File: config.mk
export PLATFORM = ihp-sg13g2
export DESIGN_NAME = accumulating_calculator
export DESIGN_NICKNAME = d
export VERILOG_FILES = /design/src/rtl/calc_pkg.sv /design/src/rtl/hex_decoder.sv /design/src/rtl/seq_multiplier.sv /design/src/rtl/accumulating_calculator.sv
export SDC_FILE = /design/constraint.sdc
export NUM_CORES = 1
export LEC_CHECK = 0
export ABC_AREA = 1
export BUFFER_PORTS_ARGS = -buffer_cell sg13g2_buf_2
export CAP_MARGIN = 30
export CORE_MARGIN = 20
export CORE_UTILIZATION = 54
export CTS_CLUSTER_DIAMETER = 80
export DETAILED_ROUTE_END_ITERATION = 10
export PLACE_DENSITY = 0.75
export SYNTH_ARGS = -nofsm -noshare
export SYNTH_HDL_FRONTEND = slang
export SYNTH_SLANG_ARGS = --single-unit
File: constraint.sdc
create_clock -name CLOCK_50 -period 1.3 [get_ports CLOCK_50]
set_clock_uncertainty 0.15 [all_clocks]
set_input_delay 0.26 -clock CLOCK_50 [delete_from_list [all_inputs] [get_ports CLOCK_50]]
set_output_delay 0.26 -clock CLOCK_50 [all_outputs]
set_load 0.1 [all_outputs]
File: src/rtl/calc_pkg.sv
// calc_pkg: shared types and constants for the accumulating calculator
package calc_pkg;
   typedef enum logic [1:0] {OP_ADD = 2'b00, OP_SUB = 2'b01, OP_MUL = 2'b10, OP_LOAD = 2'b11} op_t;
   typedef enum logic [1:0] {IDLE = 2'b00, EXEC = 2'b01, MUL = 2'b10} state_t;
   localparam logic [6:0] SEG_ZERO = 7'b1000000;
endpackage

File: src/rtl/hex_decoder.sv
// hex_decoder: nibble to active-low seven-segment pattern
module hex_decoder
   import calc_pkg::*;
(
   input  logic [3:0] nibble_i,
   output logic [6:0] seg_o
);
   // one segment pattern per hex value, gfedcba order, active-low
   always_comb begin
      seg_o = SEG_ZERO;
      case (nibble_i)
         4'h0: seg_o = SEG_ZERO;
         4'h1: seg_o = 7'b1111001;
         4'h2: seg_o = 7'b0100100;
         4'h3: seg_o = 7'b0110000;
         4'h4: seg_o = 7'b0011001;
         4'h5: seg_o = 7'b0010010;
         4'h6: seg_o = 7'b0000010;
         4'h7: seg_o = 7'b1111000;
         4'h8: seg_o = 7'b0000000;
         4'h9: seg_o = 7'b0010000;
         4'hA: seg_o = 7'b0001000;
         4'hB: seg_o = 7'b0000011;
         4'hC: seg_o = 7'b1000110;
         4'hD: seg_o = 7'b0100001;
         4'hE: seg_o = 7'b0000110;
         default: seg_o = 7'b0001110;
      endcase
   end
endmodule

File: src/rtl/seq_multiplier.sv
// seq_multiplier: shift-add multiplier, one multiplier bit per cycle, LSB first
module seq_multiplier #(
   parameter int WIDTH = 4
) (
   input  logic               clk_i,
   input  logic               rst_n_i,
   input  logic               start_i,
   input  logic [WIDTH-1:0]   a_i,
   input  logic [WIDTH-1:0]   b_i,
   output logic               done_o,
   output logic [2*WIDTH-1:0] product_o
);
   localparam int CW = $clog2(WIDTH + 1);
   logic [2*WIDTH-1:0] mcand_q, mcand_d, prod_q, prod_d;
   logic [WIDTH-1:0]   mplier_q, mplier_d;
   logic [CW-1:0]      cnt_q, cnt_d;
   logic               run_q, run_d;
   assign done_o    = run_q && (cnt_q == '0);
   assign product_o = prod_q;
   // load operands on start, then add the shifted multiplicand for each set multiplier bit
   always_comb begin
      mcand_d  = mcand_q;
      mplier_d = mplier_q;
      prod_d   = prod_q;
      cnt_d    = cnt_q;
      run_d    = run_q;
      if (start_i) begin
         mcand_d  = {{WIDTH{1'b0}}, a_i};
         mplier_d = b_i;
         prod_d   = '0;
         cnt_d    = CW'(WIDTH);
         run_d    = 1'b1;
      end else if (run_q) begin
         if (cnt_q != '0) begin
            prod_d   = mplier_q[0] ? prod_q + mcand_q : prod_q;
            mcand_d  = mcand_q << 1;
            mplier_d = mplier_q >> 1;
            cnt_d    = cnt_q - CW'(1);
         end else begin
            run_d = 1'b0;
         end
      end
   end
   // datapath registers, cleared so a reset mid-multiply leaves nothing behind
   always_ff @(posedge clk_i or negedge rst_n_i) begin
      if (!rst_n_i) begin
         mcand_q  <= '0;
         mplier_q <= '0;
         prod_q   <= '0;
         cnt_q    <= '0;
         run_q    <= 1'b0;
      end else begin
         mcand_q  <= mcand_d;
         mplier_q <= mplier_d;
         prod_q   <= prod_d;
         cnt_q    <= cnt_d;
         run_q    <= run_d;
      end
   end
endmodule

File: src/rtl/accumulating_calculator.sv
// accumulating_calculator: key-driven accumulator with add/sub/mul/load and hex display
module accumulating_calculator
   import calc_pkg::*;
#(
   parameter  int WIDTH   = 4,
   localparam int NUM_HEX = (2 * WIDTH + 3) / 4
) (
   input  logic                 CLOCK_50,
   input  logic                 RESET_N,
   input  logic [WIDTH-1:0]     SW,
   input  logic [1:0]           OP,
   input  logic                 ENTER_N,
   output logic                 BUSY,
   output logic                 OVF,
   output logic [NUM_HEX*7-1:0] HEX
);
   localparam int AW = 2 * WIDTH;
   logic [2:0]          sync_q;
   state_t              state_q, state_d;
   op_t                 op_q, op_d;
   logic [WIDTH-1:0]    operand_q, operand_d;
   logic [AW-1:0]       acc_q, acc_d, opx, product;
   logic                ovf_q, ovf_d, busy_q;
   logic [AW:0]         sum, diff;
   logic                go, accept, mul_start, mul_done;
   logic [4*NUM_HEX-1:0] padded;
   assign go        = sync_q[2] & ~sync_q[1];
   assign accept    = go && (state_q == IDLE);
   assign mul_start = accept && (op_t'(OP) == OP_MUL);
   assign opx       = {{WIDTH{1'b0}}, operand_q};
   assign sum       = {1'b0, acc_q} + {1'b0, opx};
   assign diff      = {1'b0, acc_q} - {1'b0, opx};
   assign BUSY      = busy_q;
   assign OVF       = ovf_q;
   assign padded    = (4 * NUM_HEX)'(acc_q);
   seq_multiplier #(.WIDTH(WIDTH)) u_mul (
      .clk_i     (CLOCK_50),
      .rst_n_i   (RESET_N),
      .start_i   (mul_start),
      .a_i       (acc_q[WIDTH-1:0]),
      .b_i       (SW),
      .done_o    (mul_done),
      .product_o (product)
   );
   // next state: capture the operation on an accepted press, commit the result on the way back to IDLE
   always_comb begin
      state_d   = state_q;
      op_d      = op_q;
      operand_d = operand_q;
      acc_d     = acc_q;
      ovf_d     = ovf_q;
      case (state_q)
         IDLE: if (accept) begin
            op_d      = op_t'(OP);
            operand_d = SW;
            state_d   = (op_t'(OP) == OP_MUL) ? MUL : EXEC;
         end
         EXEC: begin
            state_d = IDLE;
            acc_d   = (op_q == OP_ADD) ? sum[AW-1:0] : (op_q == OP_SUB) ? diff[AW-1:0] : opx;
            ovf_d   = (op_q == OP_ADD) ? sum[AW] : (op_q == OP_SUB) ? diff[AW] : 1'b0;
         end
         MUL: if (mul_done) begin
            state_d = IDLE;
            acc_d   = product;
            ovf_d   = 1'b0;
         end
         default: state_d = IDLE;
      endcase
   end
   // key synchroniser (idles high = released) and all control/datapath state
   always_ff @(posedge CLOCK_50 or negedge RESET_N) begin
      if (!RESET_N) begin
         sync_q    <= 3'b111;
         state_q   <= IDLE;
         op_q      <= OP_ADD;
         operand_q <= '0;
         acc_q     <= '0;
         ovf_q     <= 1'b0;
         busy_q    <= 1'b0;
      end else begin
         sync_q    <= {sync_q[1:0], ENTER_N};
         state_q   <= state_d;
         op_q      <= op_d;
         operand_q <= operand_d;
         acc_q     <= acc_d;
         ovf_q     <= ovf_d;
         busy_q    <= (state_d != IDLE);
      end
   end
   for (genvar g = 0; g < NUM_HEX; g++) begin : g_hex
      hex_decoder u_dec (
         .nibble_i (padded[4*g +: 4]),
         .seg_o    (HEX[7*g +: 7])
      );
   end
endmodule
==> results_dict.tcl, run 1 <==
set metrics [dict create \
    die_x_um 137 \
    worst_tran_pin_value_ns 0.243 \
    placed_cells_incl_taps 479 \
    grtUsageTotal 0.0804 \
    count_of_synthesis_stage_warnings_from_yosys 1 \
    drtPass1Iterations 4 \
    nNetsFinal 545 \
    timing.final.setup_violations 24 \
    finalHoldViolCount 0 \
    place_area_sq_mm 0.00629 \
    synthTopCellsByArea "sg13g2_dfrbpq_1 (43%), sg13g2_nand2_1 (13%), sg13g2_o21ai_1 (7.6%)" \
    hold_slack_ns 0.0496 \
    cts_sinks 45 \
    worstSkewPairLatency_ns 0.23 \
    remaining_drc_errors 0 \
    metal4_usage 0.00392 \
    num_tap_cells 0 \
    worst-path-max-fanout 5 \
    vias_in_the_first_global_route 3013 \
    drive_gt1_frac 0.257 \
    cts-root-buf "sg13g2_buf_4" \
    synth_seq_cells 45 \
    grt_first_pass_wirelength_um 17700 \
    ant_nets 0 \
    fanout_violations 0 \
    max_freq_mhz 663 \
    grt_max_degree 9 \
    grt_setup_unrepaired "yes" \
    ys.flop_type "sg13g2_dfrbpq_1" \
    initial_antenna_violation_count 0 \
    fp.dieH_um 137 \
    synth_to_layout_area_growth_pct 39.0 \
    io_buffers 24 \
    post_synth_instance_area_sq_mm 0.00512 \
    stdcell_area_sq_mm 0.00712 \
    path_depth_of_the_worst_reg2reg_path 15 \
    timing.final.max_slew_violations 0 \
    tritoncts.num_buffers 9 \
    cp.required_ns 1.27 \
    route.final.wire_length_um 11500 \
    grt-ovfl-total 0 \
    global_route.usage.metal2 0.209 \
    clock_tree.htree_level_count 3 \
    fin_crit_ns 1.51 \
    synthesis.area_per_instance_sq_um 13.2 \
    ys_seq_area_frac 0.430 \
    finalCritPeriodShare 1.16 \
    coreArea_sq_mm 0.00916 \
    netlist_instances 388 \
    grt_util_metal3 0.120 \
    cts.clk_slew.worst_paths_ns 0.05 \
    finalWorstSetupSlack_ns -0.207 \
    run_status "finished with violations" \
    pwr_density_cell_mw_per_mm2 1330 \
    design.die.area_sq_mm 0.0189 \
    ios 25 \
    gpl.final_weighted_congestion 0.509 \
    tritoncts_clock_tree "done" \
    route.vias.total 3105 \
    vdd_ir_drop_max_uv 16500 \
    hold_crit_depth 0 \
    final_cells 541 \
    wl_per_cell_um 21.2 \
    cell_leakage_power_uw 0.192 \
    timing.critical_path.to_type "flop" \
    synth_cell_type_count 25 \
    critical_path_arrival_ns 1.48 \
    postSynthNetCount 397 \
    cap_violations 0 \
    synthDominantAreaCellType "sg13g2_dfrbpq_1" \
    antenna-diode-count 0 \
    final.fill_count 374 \
    setup_total_negative_slack_ns -3.18 \
    worstSetupPathType "flop to flop" \
    synth_top_area_frac 0.430 \
    num_rows 25 \
    clk_path_buf_depth 2 \
    min-delay-path-class "flop to flop" \
    place.detailed.hpwl_um 7990 \
    grt_most_used_layer "Metal2" \
    avgViaCountPerCell 5.74 \
    failed_checks "negative setup slack" \
    initial_utilization 0.559 \
    critical_path.startpoint_type "flop" \
    drc_marker_count_from_the_first_detailed_route_iteration 195 \
    max-slew-margin-rel 0.903 \
]
cells in the mapped netlist, types with 7 or more instances:
cell type / n
sg13g2_a21oi_1: 25
sg13g2_nand2_1: 91
sg13g2_nand3_1: 27
sg13g2_dfrbpq_1: 45
sg13g2_inv_1: 50
sg13g2_nand2b_1: 7
sg13g2_a22oi_1: 9
sg13g2_o21ai_1: 43
sg13g2_nor3_1: 10
sg13g2_xor2_1: 8
sg13g2_nand2_2: 7
sg13g2_nor2_1: 30
stage by stage:
| step | util | setup WS (ns) | total power, uW |
|---|---|---|---|
| after floorplan | - | -0.264 | 6090 |
| after global placement | 0.686 | -0.0693 | 7920 |
| after detailed placement | 0.686 | -0.199 | 8040 |
| after CTS | 0.756 | -0.165 | 9160 |
| after global routing | 0.777 | -0.306 | 9940 |
| final | 0.777 | -0.207 | 9440 |
power by group:
part	switching (uW)	internal, uW
clock network	316	296
logic	3300	2580
registers	300	2650
repair_timing:
| action | in CTS | in global routing |
|---|---|---|
| pin swaps | 24 | 23 |
| hold buffers | 1 | 0 |
| hold endpoints to repair | 1 | 0 |
| resized for setup | 40 | 30 |
| endpoints found under the setup margin | 24 | 42 |
| gates cloned | 0 | 0 |
| setup buffers | 41 | 23 |
per-layer routing:
| layer | vias up | share of wire | wire length [um] |
|---|---|---|---|
| Metal3 | 109 | 0.40 | 4610 |
| Metal5 | - | 0 | 0 |
| Metal1 | 1599 | - | - |
| Metal2 | 1397 | 0.54 | 6220 |
| Metal4 | 0 | 0.058 | 664 |
layout by cell type, fill, tap and decap left out, types with 11 or more instances in the layout:
cell type        instances
sg13g2_nand2_2          29
sg13g2_inv_1            37
sg13g2_nand2_1          69
sg13g2_nor2_1           18
sg13g2_buf_16           11
sg13g2_o21ai_1          43
sg13g2_inv_2            14
sg13g2_buf_4            11
sg13g2_nand3_1          27
sg13g2_buf_1           103
sg13g2_a21oi_1          18
sg13g2_buf_8            11
sg13g2_dfrbpq_1         35
sg13g2_buf_2            25
sg13g2_nor2_2           12
kinds of logic after synthesis:
kind of cell    Yosys count  synth area share
flops                    45             0.430
xor+xnor                 12            0.0340
compound gates           79             0.145
mux                       1           0.00354
buf+inv                  64            0.0914
simple gates            187             0.296
sequential cells by signal, summed over array words and instances, names as in the netlist, 2 cells and up:
signal           flops
acc_q                8
op_q                 2
operand_q            4
state_q              2
sync_q               3
u_mul.cnt_q          3
u_mul.mcand_q        8
u_mul.mplier_q       4
u_mul.product_o      8
critical path: stages (launching register included):
cell             delay (ns)
sg13g2_dfrbpq_2        0.22
sg13g2_buf_1           0.09
sg13g2_xor2_1          0.15
sg13g2_nand2b_2        0.08
sg13g2_o21ai_1         0.08
sg13g2_nand2_2         0.08
sg13g2_nand2_2         0.04
sg13g2_nand2_2         0.06
sg13g2_nand2_2         0.06
sg13g2_nand3_1         0.10
sg13g2_nand2_1         0.05
sg13g2_nor2b_1         0.04
sg13g2_nor2_1          0.06
sg13g2_nand2b_1        0.06
sg13g2_nand2_1         0.04
sg13g2_nand2_1         0.04
cell type report:
| type | instances | area (sq um) | area share |
|---|---|---|---|
| Clock buffer | 13 | 160 | 0.0224 |
| Clock inverter | 3 | 16.3 | 0.00229 |
| Inverter | 52 | 337 | 0.0474 |
| Multi-Input combinational cell | 279 | 2630 | 0.370 |
| Sequential cell | 45 | 2220 | 0.312 |
| Timing Repair Buffer | 149 | 1750 | 0.246 |
worst paths after layout:
kind,start,endpoint,slack (ns)
min reg2reg,sync_q[0]$_DFF_PN1_,sync_q[1]$_DFF_PN1_,0.05
max reg2reg,acc_q[1]$_DFFE_PN0P_,acc_q[5]$_DFFE_PN0P_,-0.21
max in group asynchronous,RESET_N,acc_q[3]$_DFFE_PN0P_,0.51
min,sync_q[0]$_DFF_PN1_,sync_q[1]$_DFF_PN1_,0.05
max,acc_q[1]$_DFFE_PN0P_,acc_q[5]$_DFFE_PN0P_,-0.21
min in group asynchronous,RESET_N,u_mul.product_o[0]$_DFFE_PN0P_,0.11
Power figures use the tool's default switching activity.
==> inputs of run 2 (changes only) <==
--- a/config.mk
+++ b/config.mk
@@ -10,7 +10,9 @@
 export CAP_MARGIN = 30
+export CELL_PAD_IN_SITES_DETAIL_PLACEMENT = 1
+export CELL_PAD_IN_SITES_GLOBAL_PLACEMENT = 1
 export CORE_MARGIN = 20
-export CORE_UTILIZATION = 54
+export CORE_UTILIZATION = 46
 export CTS_CLUSTER_DIAMETER = 80
 export DETAILED_ROUTE_END_ITERATION = 10
-export PLACE_DENSITY = 0.75
+export PLACE_DENSITY = 0.78
 export SYNTH_ARGS = -nofsm -noshare
==> constraint.sdc (replaced) <==
create_clock -name CLOCK_50 -period 1.6 [get_ports CLOCK_50]
set_clock_uncertainty 0.15 [all_clocks]
set_input_delay 0.24 -clock CLOCK_50 [delete_from_list [all_inputs] [get_ports CLOCK_50]]
set_output_delay 0.24 -clock CLOCK_50 [all_outputs]
set_load 0.1 [all_outputs]
==> results_dict.tcl, run 2 (same netlist as run 1, synthesis figures left out) <==
set metrics [dict create \
    run_status "finished, final reports clean" \
    metal4_length_um 239 \
    ios 25 \
    cts_sinks 45 \
    finalHoldViolCount 0 \
    cp.required_ns 1.21 \
    io_buffers 24 \
    num_tap_cells 0 \
    critical_path.startpoint_type "flop" \
    grt_first_pass_wirelength_um 17600 \
    min-delay-path-class "primary input to flop" \
    worst_tran_pin_value_ns 0.387 \
    pwr_density_cell_mw_per_mm2 1080 \
    wl_per_cell_um 24.1 \
    finalWorstSetupSlack_ns 0.0837 \
    placement.setup.worst_slack_ns 0.0463 \
    antenna-diode-count 0 \
    cell_leakage_power_uw 0.280 \
    coreArea_sq_mm 0.0107 \
    worst-path-max-fanout 6 \
    cts-root-buf "sg13g2_buf_4" \
    grt_max_degree 9 \
    gpl.final_weighted_congestion 0.481 \
    fp.dieH_um 146 \
    grt-ovfl-total 0 \
    drc_marker_count_from_the_first_detailed_route_iteration 128 \
    max_freq_mhz 659 \
    timing.final.max_slew_violations 0 \
    fin_crit_ns 1.52 \
    stdcell_area_sq_mm 0.00586 \
    avgViaCountPerCell 6.03 \
    wirelength_metal2_um 6190 \
    cap_violations 0 \
    max-slew-margin-rel 0.846 \
    hold_slack_ns 0.0258 \
    die_x_um 146 \
    route.vias.total 2745 \
    place_area_sq_mm 0.00543 \
    area_of_the_multi_input_gates_sq_mm 0.00250 \
    clock_tree.htree_level_count 3 \
    cts.clk_slew.worst_paths_ns 0.04 \
    timing.critical_path.to_type "output pin" \
    routed-wl-metal3_um 4500 \
    final.fill_count 800 \
    vdd_ir_drop_max_uv 8170 \
    initial_utilization 0.478 \
    seq_area_sq_mm 0.00222 \
    num_rows 27 \
    synth_to_layout_area_growth_pct 14.4 \
    final_common_cell "sg13g2_nand2_1" \
    grtUsageTotal 0.0713 \
    tritoncts_clock_tree "done" \
    place.detailed.hpwl_um 8510 \
    fanout_violations 0 \
    final_cell_mix "sg13g2_nand2_1 (87), sg13g2_inv_1 (52), sg13g2_o21ai_1 (43)" \
    drive_gt1_frac 0.158 \
    tritoncts.num_buffers 9 \
    drtPass1Iterations 4 \
    nNetsFinal 463 \
    initial_antenna_violation_count 0 \
    worstSkewPairLatency_ns 0.23 \
    vias_in_the_first_global_route 2848 \
    critical_path_arrival_ns 1.13 \
    ant_nets 0 \
    timing.final.setup_violations 0 \
    finalCritPeriodShare 0.948 \
    remaining_drc_errors 0 \
    clk_path_buf_depth 2 \
    grt_setup_unrepaired "yes" \
    route.final.wire_length_um 10900 \
    design.die.area_sq_mm 0.0212 \
    worstSetupPathType "flop to output pin" \
]
run 2: changes by cell type in the layout (fill, tap and decap cells not counted), moves of 7 or more:
cell            before  now
sg13g2_buf_1       103   34
sg13g2_inv_2        14    3
sg13g2_nand2_1      69   87
sg13g2_nand2_2      29   11
sg13g2_inv_1        37   52
sg13g2_buf_16       11    0
sg13g2_a21oi_1      18   25
sg13g2_a21oi_2       7    0
run 2: critical path: stages (launching register included):
cell	delay, ns
sg13g2_dfrbpq_1	0.21
sg13g2_buf_1	0.17
sg13g2_nor2_2	0.08
sg13g2_inv_1	0.08
sg13g2_nand4_1	0.11
sg13g2_o21ai_1	0.09
sg13g2_buf_8	0.15
run 2: final cells by class:
type                    instances  area share
clock buffers                   9      0.0223
clock inverters                 3     0.00278
inverters                      52      0.0492
multi-input cells             279       0.427
flip-flops and latches         45       0.378
repair buffers                 67       0.121
run 2: per-layer routing:
metal   GRT usage  share of wire
Metal3      0.107           0.41
Metal5          0         0.0013
Metal2      0.188           0.57
Metal4          0          0.022
run 2: power breakdown:
group / internal [uW] / switching (uW)
logic: 1170 / 2290
clock network: 212 / 252
registers: 2150 / 265
total: 3530 / 2810
run 2: what timing repair did:
item | in CTS | in global routing
hold buffers | 1 | 0
endpoints found under the hold margin | 1 | 0
setup buffers | 0 | 9
endpoints found under the setup margin | 11 | 25
resized for setup | 13 | 31
pin swaps | 0 | 3
run 2: path summary, 6_finish.rpt:
kind / from / end / slack, ns / cells after the start
max in group asynchronous: RESET_N / u_mul.cnt_q[2]$_DFFE_PN0P_ / 0.82 / 3
worst min register to register: sync_q[0]$_DFF_PN1_ / sync_q[1]$_DFF_PN1_ / 0.06 / 0
worst max register to register: acc_q[1]$_DFFE_PN0P_ / acc_q[5]$_DFFE_PN0P_ / 0.11 / 13
worst max-delay path: acc_q[0]$_DFFE_PN0P_ / HEX[6] / 0.08 / 6
worst min-delay path: OP[0] / op_q[0]$_DFFE_PN0P_ / 0.03 / 3
min in group asynchronous: RESET_N / u_mul.mplier_q[2]$_DFFE_PN0P_ / 0.10 / 1
run 2: metrics by stage:
stage	TNS, ns	cells	util	power [uW]
2_1_floorplan	0	388	-	4830
3_3_place_gp	0	434	0.506	5390
3_5_place_dp	0	434	0.506	5480
4_1_cts	-0.00666	446	0.527	6080
5_1_grt	-0.0845	455	0.547	6720
6_report	0	455	0.547	6340
